[src/rtl/decoder_pkg.sv]
// Shared definitions for the decoder/encoder family: handshake FSM states,
// the 2-bit output codes and a small population-count helper.
package decoder_pkg;

    typedef enum logic {
        IDLE = 1'b0,
        HOLD = 1'b1
    } state_e;

    localparam logic [1:0] CODE_D0 = 2'b00;
    localparam logic [1:0] CODE_D1 = 2'b01;
    localparam logic [1:0] CODE_D2 = 2'b10;
    localparam logic [1:0] CODE_D3 = 2'b11;

    function automatic logic [2:0] popcount4(input logic [3:0] v);
        return {2'b00, v[0]} + {2'b00, v[1]} + {2'b00, v[2]} + {2'b00, v[3]};
    endfunction

endpackage

[src/rtl/prio_pick4.sv]
// Combinational 4-way picker: first set candidate at or after startIdx_i,
// wrapping 3->0, plus "any" and "more than one candidate" flags.
module prio_pick4
    import decoder_pkg::*;
(
    input  logic [3:0] cand_i,
    input  logic [1:0] startIdx_i,
    output logic [1:0] idx_o,
    output logic       any_o,
    output logic       multi_o
);

    logic [1:0] probe;
    logic       found;

    // Walk the four positions in rotated order and keep the first hit.
    always_comb begin
        idx_o = startIdx_i;
        found = 1'b0;
        probe = startIdx_i;
        for (int k = 0; k < 4; k++) begin
            probe = startIdx_i + 2'(k);
            if (!found && cand_i[probe]) begin
                idx_o = probe;
                found = 1'b1;
            end
        end
    end

    assign any_o   = |cand_i;
    assign multi_o = (popcount4(cand_i) >= 3'd2);

endmodule

[src/rtl/encoder_4to2_hs.sv]
// 4-to-2 priority encoder with request capture and a valid/ready handshake.
// ROUND_ROBIN=0 gives D0 highest priority; ROUND_ROBIN=1 rotates after each grant.
module encoder_4to2_hs
    import decoder_pkg::*;
#(
    parameter bit ROUND_ROBIN = 1'b0
) (
    input  logic clk,
    input  logic rst_n,
    input  logic D0,
    input  logic D1,
    input  logic D2,
    input  logic D3,
    input  logic EN,
    input  logic READY,
    output logic A0,
    output logic A1,
    output logic VALID,
    output logic MULTI
);

    state_e     state_q, state_d;
    logic [3:0] pending_q, pending_d;
    logic [1:0] code_q, code_d;
    logic       multi_q;
    logic [1:0] ptr_q;

    logic [3:0] reqMasked;
    logic [3:0] candidates;
    logic [3:0] selOneHot;
    logic [1:0] startIdx;
    logic [1:0] pickIdx;
    logic       pickAny;
    logic       pickMulti;
    logic       loadCode;

    assign reqMasked  = {D3, D2, D1, D0} & {4{EN}};
    assign candidates = pending_q | reqMasked;
    assign startIdx   = ROUND_ROBIN ? (ptr_q + 2'd1) : 2'd0;

    prio_pick4 u_pick (
        .cand_i     (candidates),
        .startIdx_i (startIdx),
        .idx_o      (pickIdx),
        .any_o      (pickAny),
        .multi_o    (pickMulti)
    );

    // The granted request is consumed by the load; a request arriving during
    // HOLD for the in-flight index lands in pending and earns a fresh grant.
    assign selOneHot = 4'b0001 << pickIdx;
    assign pending_d = loadCode ? (candidates & ~selOneHot) : candidates;

    always_comb begin
        code_d = CODE_D0;
        case (pickIdx)
            2'd0:    code_d = CODE_D0;
            2'd1:    code_d = CODE_D1;
            2'd2:    code_d = CODE_D2;
            default: code_d = CODE_D3;
        endcase
    end

    always_ff @(posedge clk or negedge rst_n) begin
        if (!rst_n) begin
            state_q <= IDLE;
        end else begin
            state_q <= state_d;
        end
    end

    // Acceptance and the next load share one edge, so there is no bubble.
    always_comb begin
        state_d  = state_q;
        loadCode = 1'b0;
        case (state_q)
            IDLE: begin
                if (pickAny) begin
                    loadCode = 1'b1;
                    state_d  = HOLD;
                end
            end
            HOLD: begin
                if (READY) begin
                    if (pickAny) begin
                        loadCode = 1'b1;
                    end else begin
                        state_d = IDLE;
                    end
                end
            end
            default: state_d = IDLE;
        endcase
    end

    always_comb begin
        VALID = (state_q == HOLD);
        A0    = code_q[1];
        A1    = code_q[0];
        MULTI = multi_q;
    end

    // Pointer resets to 3 so the first rotating search begins at D0.
    always_ff @(posedge clk or negedge rst_n) begin
        if (!rst_n) begin
            pending_q <= 4'b0000;
            code_q    <= CODE_D0;
            multi_q   <= 1'b0;
            ptr_q     <= 2'd3;
        end else begin
            pending_q <= pending_d;
            if (loadCode) begin
                code_q  <= code_d;
                multi_q <= pickMulti;
                ptr_q   <= pickIdx;
            end
        end
    end

endmodule

[config.mk]
export PLATFORM = ihp-sg13g2
export DESIGN_NAME = encoder_4to2_hs
export DESIGN_NICKNAME = d
export VERILOG_FILES = /design/src/rtl/decoder_pkg.sv /design/src/rtl/prio_pick4.sv /design/src/rtl/encoder_4to2_hs.sv
export SDC_FILE = /design/constraint.sdc
export NUM_CORES = 1
export LEC_CHECK = 0
export ABC_AREA = 1
export ABC_CLOCK_PERIOD_IN_PS = 1900
export BUFFER_PORTS_ARGS = -buffer_cell sg13g2_buf_2
export CAP_MARGIN = 20
export CORE_AREA = 18 18 81 84
export DETAILED_ROUTE_END_ITERATION = 10
export DIE_AREA = 0 0 99 102
export SYNTH_ARGS = -nofsm -noshare
export SYNTH_HDL_FRONTEND = slang
export SYNTH_SLANG_ARGS = --single-unit
[constraint.sdc]
create_clock -name clk -period 1.9 [get_ports clk]
set_clock_uncertainty 0.05 [all_clocks]
set_input_delay 0.095 -clock clk [delete_from_list [all_inputs] [get_ports clk]]
set_output_delay 0.095 -clock clk [all_outputs]
set_load 0.05 [all_outputs]
==> results of run 1 <==
tightest hold or removal path, stage by stage:
cell	delay [ps]
buf_2	50
inv_1	30
nand2_2	40
nor2_1	40
flip-flops by register name, summed over array words and instances, names as in the netlist:
name / count
MULTI: 1
code_q: 2
pending_q: 4
VALID: 1
cell usage in the layout, fill, tap and decap left out, types with 3 or more instances in the layout:
cell and n:
nor2_1 9, nand2_2 7, nor2_2 3, nand2_1 11, buf_2 14, dfrbpq_1 8, a21oi_2 4
kinds of logic (layout without fill, tap and decap cells):
kind of cell	count (synthesis)	count (layout)
AND/OR/NAND/NOR	35	35
AO/OA/AOI/OAI	7	7
buffers and inverters	2	16
flip-flops	8	8
path summary, 6_finish.rpt:
| kind | slack, ps | startpoint | depth (start not counted) | endpoint |
|---|---|---|---|---|
| max in group asynchronous | 1630 | rst_n | 1 | pending_q[0] |
| min in group asynchronous | 150 | rst_n | 1 | pending_q[2] |
| worst min register to register | 240 | code_q[1] | 2 | code_q[1] |
| worst min-delay path | 90 | READY | 4 | pending_q[0] |
| worst max-delay path | 1120 | pending_q[2] | 6 | code_q[0] |
| worst max register to register | 1120 | pending_q[2] | 6 | code_q[0] |
stage by stage:
stage               std cells  worst slack [ps]  hold slack [ps]
CTS                        66              1110             91.7
global placement           63              1120              236
floorplan                  52              1110              142
detailed placement         63              1080              234
finish                     66              1120             91.4
global route               66              1030              101
per-layer routing:
layer | global-route usage | vias up | wire, um | share of wire
Metal1 | - | 198 | - | -
Metal2 | 0.0621 | 151 | 820 | 0.60
Metal3 | 0.0305 | 6 | 538 | 0.39
Metal4 | 0 | 0 | 13 | 0.0095
Metal5 | 0 | - | 0 | 0
where the power goes:
| part | switching, mW | total, mW | internal (mW) |
|---|---|---|---|
| clock | 0.0363 | 0.0677 | 0.0312 |
| combinational | 0.0581 | 0.0902 | 0.0321 |
| sequential | 0.00826 | 0.261 | 0.253 |
| total | 0.103 | 0.419 | 0.316 |
layout make-up:
cell class	instances	area [sq um]	share of cell area
Multi-Input combinational cell	42	396	0.427
Sequential cell	8	392	0.424
Timing Repair Buffer	11	99.8	0.108
Clock buffer	3	27.2	0.0294
Inverter	2	10.9	0.0118
==> metrics.md, run 1 <==
| Metric | Value |
|---|---|
| XOR/XNOR Fraction of Synth Area | `0` |
| Post-synth top cells | `11 x nand2_1, 9 x nor2_1, 8 x dfrbpq_1` |
| First-pass GRT wire length | `2450 um` |
| Antenna violations before repair | `0` |
| PwrDens | `453 mW/mm^2` |
| Routed via count | `355` |
| Vias in the first global route | `403` |
| Die area | `0.0101 sq mm` |
| Commonest register cell after synthesis | `dfrbpq_1` |
| Tap cells | `0` |
| Outcome | `finished, final reports clean` |
| CTS buffer count | `3` |
| Root Buffer | `buf_2` |
| Worst Path Required | `1890 ps` |
| Tmin final | `780 ps` |
| Pin count of the biggest net entering global routing | `9` |
| CTS Hold Buffers Added | `0` |
| Main combinational cell family by area after synthesis | `simple AND/OR/NAND/NOR gates` |
| #FFs+latches synth | `8` |
| Resized Gates After CTS | `0` |
| Compound-Gate Fraction of Synth Area | `0.107` |
| Die height | `102 um` |
| Drt total wl | `1370 um` |
| WL/cell | `20.8 um` |
| Core outline area | `0.00401 sq mm` |
| Synth cell types | `12` |
| Mux contribution to synthesized area | `0` |
| All-Layer GR Usage | `0.0223` |
| Post-DRT Antenna Nets | `0` |
| Share of cells above drive strength 1 | `0.455` |
| Vias/cell | `5.38` |
| Mean Syn Cell Area | `15.4 sq um` |
| I/O pins | `12` |
| HP Class | `in -> reg` |
| Worst-Skew Late Latency | `150 ps` |
| Sequential-to-total area share from yosys stat | `0.491` |
| Worst path max stage delay | `190 ps` |
| # Post-CTS Setup Buffers | `0` |
| Synthesized area | `798 sq um` |
| Unrepaired setup endpoints after global routing | `no` |
| Fin. max-slew vios | `0` |
| IO buf count | `11` |
| Die extent in x | `99 um` |
| # diodes | `0` |
| Reg clk slew, reported paths | `50 ps` |
| Fmax achieved | `1280 MHz` |
| Layout area overhead | `15.9%` |
| Bufs and invs on worst path | `0` |
| Clk sinks | `8` |
| Worst EP arrival | `770 ps` |
| Total negative setup slack | `0 ps` |
| Placed Area | `898 sq um` |
| CTS H-Tree Depth | `1` |
| Worst path top cell family by delay | `simple AND/OR/NAND/NOR gates` |
| Mapped Nets | `60` |
| Power, Total | `419 uW` |
| CP startpoint kind | `register` |
| Finished Cell Area | `925 sq um` |
| Row count | `17` |
| DPL Wire Length | `1170 um` |
| # nets final | `76` |
| Fin crit share | `0.410` |
| Maximum vdd ir drop | `1.83 mV` |
| Fill count | `295` |
| Yosys top cell by area | `dfrbpq_1` |
| CP cell instances | `nand2b_2, nor2_2, nand2_2, nand2_2, nand2_1, nand2_1` |
| YS warnings | `1` |
| TritonRoute pass-1 iters | `2` |
| Grt total ovfl | `0` |
| Max_slew headroom | `0.952` |
| Max Cap Viol | `0` |
| Clock buffer depth | `2` |
| Fraction of the mapped netlist area in simple logic gates | `0.389` |
| Placer congestion estimate | `0.451` |
| CTS tree | `done` |
| Critical path's slowest cell | `dfrbpq_1` |
| WS Path Type | `reg -> reg` |
| Top-count cell post-synth | `nand2_1` |
| Max-fanout violation count | `0` |
| Leakage power | `193 nW` |
| Worst Path Max Fanout | `3` |
| Worst-margin pin slew | `119 ps` |
| Final core utilization | `0.231` |
| Detailed Route Iter0 Violations | `30` |
| Fin. Hold Viols | `0` |
| Top post-synthesis cells by area | `dfrbpq_1 49%, nand2_1 10%, nand2_2 9.5%` |
| Final setup viols | `0` |
| CP Capture Type | `register` |
| Starting Density | `0.199` |
| Post-synth top area share | `0.491` |
| Synth Instances | `52` |
| DRC viols | `0` |
Note: power is estimated with default switching activity, not from simulation.
==> run 2, diff against run 1 <==
Settings changed: ABC_CLOCK_PERIOD_IN_PS 1900 to 800.
Clock period 1.9 ns to 0.8 ns, I/O delays scaled along.
==> run 2 against run 1 <==
Compared with the run above: count of clock-buffer cells in the layout unchanged; largest power group unchanged; register-to-register slack got worse by 1100 ps; routed wire length decreased by 0.15%; final cell count increased by 6.1%; total power increased by 140%; global-route usage decreased by 0.11 points; via count increased by 5.9%; non-clock buffer count increased by 4; first-iteration DRC count decreased by 47%; worst hold slack got worse by 62 ps; utilization increased by 0.86 points; critical path depth decreased by 1.
==> metrics.md, run 2 (synthesis results as in run 1) <==
| Metric | Value |
|---|---|
| Outcome | `finished, final reports clean` |
| Max_slew headroom | `0.952 (about the same)` |
| Placed Area | `898 sq um (unchanged)` |
| First-pass GRT wire length | `2320 um (-5.3%)` |
| Hold endpoint | `pending_q[0]` |
| Sw Pwr | `242 uW (+140%)` |
| PwrDens | `1040 mW/mm^2 (+130%)` |
| WS Path Type | `reg -> reg` |
| Maximum vdd ir drop | `4.60 mV (+150%)` |
| R2r worst-path depth | `5 (-1)` |
| Layout area overhead | `20.2%` |
| Die extent in x | `99 um (unchanged)` |
| Fill count | `294 (-0.34%)` |
| Max Cap Viol | `0 (unchanged)` |
| WL/cell | `19.6 um (-5.9%)` |
| Reg clk slew, reported paths | `50 ps (about the same)` |
| # diodes | `0 (unchanged)` |
| Max-fanout violation count | `0 (unchanged)` |
| Vias/cell | `5.37 (-0.14%)` |
| DRC viols | `0 (unchanged)` |
| Worst-Skew Late Latency | `150 ps (about the same)` |
| Pre-CTS setup slack | `52.5 ps (-1030 ps)` |
| Worst R2R End | `pending_q[2]` |
| CTS buffer count | `3 (unchanged)` |
| Switch share | `0.241 (-0.00377)` |
| Core outline area | `0.00401 sq mm (unchanged)` |
| Worst-margin pin slew | `119 ps (+0.0420 ps)` |
| # nets final | `80 (+5.3%)` |
| Most common cell after layout, fill and taps aside | `buf_2` |
| Worst Path Max Fanout | `4 (+1)` |
| Largest registers | `pending_q: 4 flops, code_q: 2 flops` |
| DR WL Metal4 | `40 um (+210%)` |
| Fin. Hold Viols | `0 (unchanged)` |
| Final non-filler cell total | `70 (+6.1%)` |
| I/O pins | `12 (unchanged)` |
| Placer congestion estimate | `0.451 (about the same)` |
| Post-DRT Antenna Nets | `0 (unchanged)` |
| R2R Setup Slk | `30 ps (-1090 ps)` |
| DPL Wire Length | `1100 um (-6.0%)` |
| Clk sinks | `8 (unchanged)` |
| Hold path depth | `4 (unchanged)` |
| Routed via count | `376 (+5.9%)` |
| Crit path from | `pending_q[1]` |
| Largest Register | `pending_q` |
| Worst Path Required | `790 ps (-1100 ps)` |
| Root Buffer | `buf_2` |
| Most frequent cells in the layout | `14 x buf_2, 10 x nand2_1, 9 x nor2_1` |
| Leakage power | `192 nW (-0.94%)` |
| Antenna violations before repair | `0 (unchanged)` |
| Unrepaired setup endpoints after global routing | `yes` |
| Worst EP arrival | `760 ps (about the same)` |
| Tmin final | `770 ps (-9.84 ps)` |
| Die area | `0.0101 sq mm (unchanged)` |
| Sequential share of power | `0.621 (-0.002)` |
| Wire length on Metal3 | `521 um (-3.2%)` |
| CP Capture Type | `register` |
| Final setup viols | `0 (unchanged)` |
| Drt total wl | `1370 um (-0.15%)` |
| CP startpoint kind | `register` |
| Grt total ovfl | `0 (unchanged)` |
| HP Class | `in -> reg` |
| IO buf count | `11 (unchanged)` |
| CTS H-Tree Depth | `1 (unchanged)` |
| Fin crit share | `0.962 (+0.552)` |
| Worst hold start | `READY` |
| Share of cells above drive strength 1 | `0.457 (+0.00260)` |
| CTS Hold Buffers Added | `0 (unchanged)` |
| Worst r2r src | `pending_q[1]` |
| Fin. max-slew vios | `0 (unchanged)` |
| CTS tree | `done` |
| Die height | `102 um (unchanged)` |
| Tap cells | `0 (unchanged)` |
| Vias in the first global route | `405 (+0.50%)` |
| Fmax achieved | `1300 MHz (+1.3%)` |
| Max reg flops | `4 (unchanged)` |
| TritonRoute pass-1 iters | `2 (unchanged)` |
| Starting Density | `0.199 (unchanged)` |
| Pin count of the biggest net entering global routing | `9 (unchanged)` |
| Clock buffer depth | `2 (unchanged)` |
| Clock power frac | `0.157 (-0.005)` |
| Placed Cells | `63 (unchanged)` |
| Detailed Route Iter0 Violations | `16 (-47%)` |
| All-Layer GR Usage | `0.0212 (-0.00115)` |
| Internal power | `760 uW (+140%)` |
| Metal2 Wirelength | `807 um (-1.6%)` |
| Row count | `17 (unchanged)` |
| Finished Cell Area | `960 sq um (+3.7%)` |
| Comb power frac | `0.222 (+0.007)` |
| Worst Slack Setup Final | `30.2 ps (-1090 ps)` |
## run 2: layout make-up
class | instances | area, sq um | share of cell area
Multi-Input combinational cell | 42 | 399 | 0.416
Sequential cell | 8 | 394 | 0.410
Timing Repair Buffer | 15 | 129 | 0.134
Clock buffer | 3 | 27.2 | 0.0284
Inverter | 2 | 10.9 | 0.0113
## run 2: how the worst max path moves through the flow
stage	endpoint	slack (ps)	depth (start not counted)
after global placement	MULTI	60	6
final	pending_q[2]	30	5
after global routing	pending_q[2]	-30	5
after CTS	code_q[0]	30	6
after floorplan	code_q[0]	6	5
after detailed placement	code_q[0]	50	6
## run 2: worst max-delay path, cell delays in order (launching register included)
cell      delay [ps]
dfrbpq_1         190
a21oi_2          100
nand2_2           80
nor2_2           110
buf_1            100
nor2_1            30
## run 2: what timing repair did
| item | 4_1_cts | 5_1_grt |
|---|---|---|
| endpoints found under the setup margin | 0 | 3 |
| hold endpoints to repair | 0 | 0 |
| resized for setup | 0 | 2 |
| setup buffers | 0 | 4 |
## run 2: power by group through the flow
stage,combinational (mW),sequential (mW),clock (mW)
after floorplan,0.101,0.672,0
after global placement,0.213,0.624,0
after detailed placement,0.213,0.627,0
after CTS,0.215,0.620,0.166
after global routing,0.247,0.626,0.185
final,0.222,0.622,0.158
## run 2: metrics by stage
stage / hold slack, ps / util / TNS (ps) / total power, mW
3_3_place_gp: 189 / 0.224 / 0 / 0.838
6_report: 29.4 / 0.239 / 0 / 1.00
4_1_cts: 23.7 / 0.231 / 0 / 1.00
3_5_place_dp: 189 / 0.224 / 0 / 0.841
5_1_grt: 23.3 / 0.239 / -69.1 / 1.06
2_1_floorplan: 87.0 / - / 0 / 0.774
## run 2: layer usage
metal   GRT usage  part of all wire
Metal4          0             0.029
Metal2     0.0588              0.59
Metal5          0                 0
Metal3     0.0290              0.38
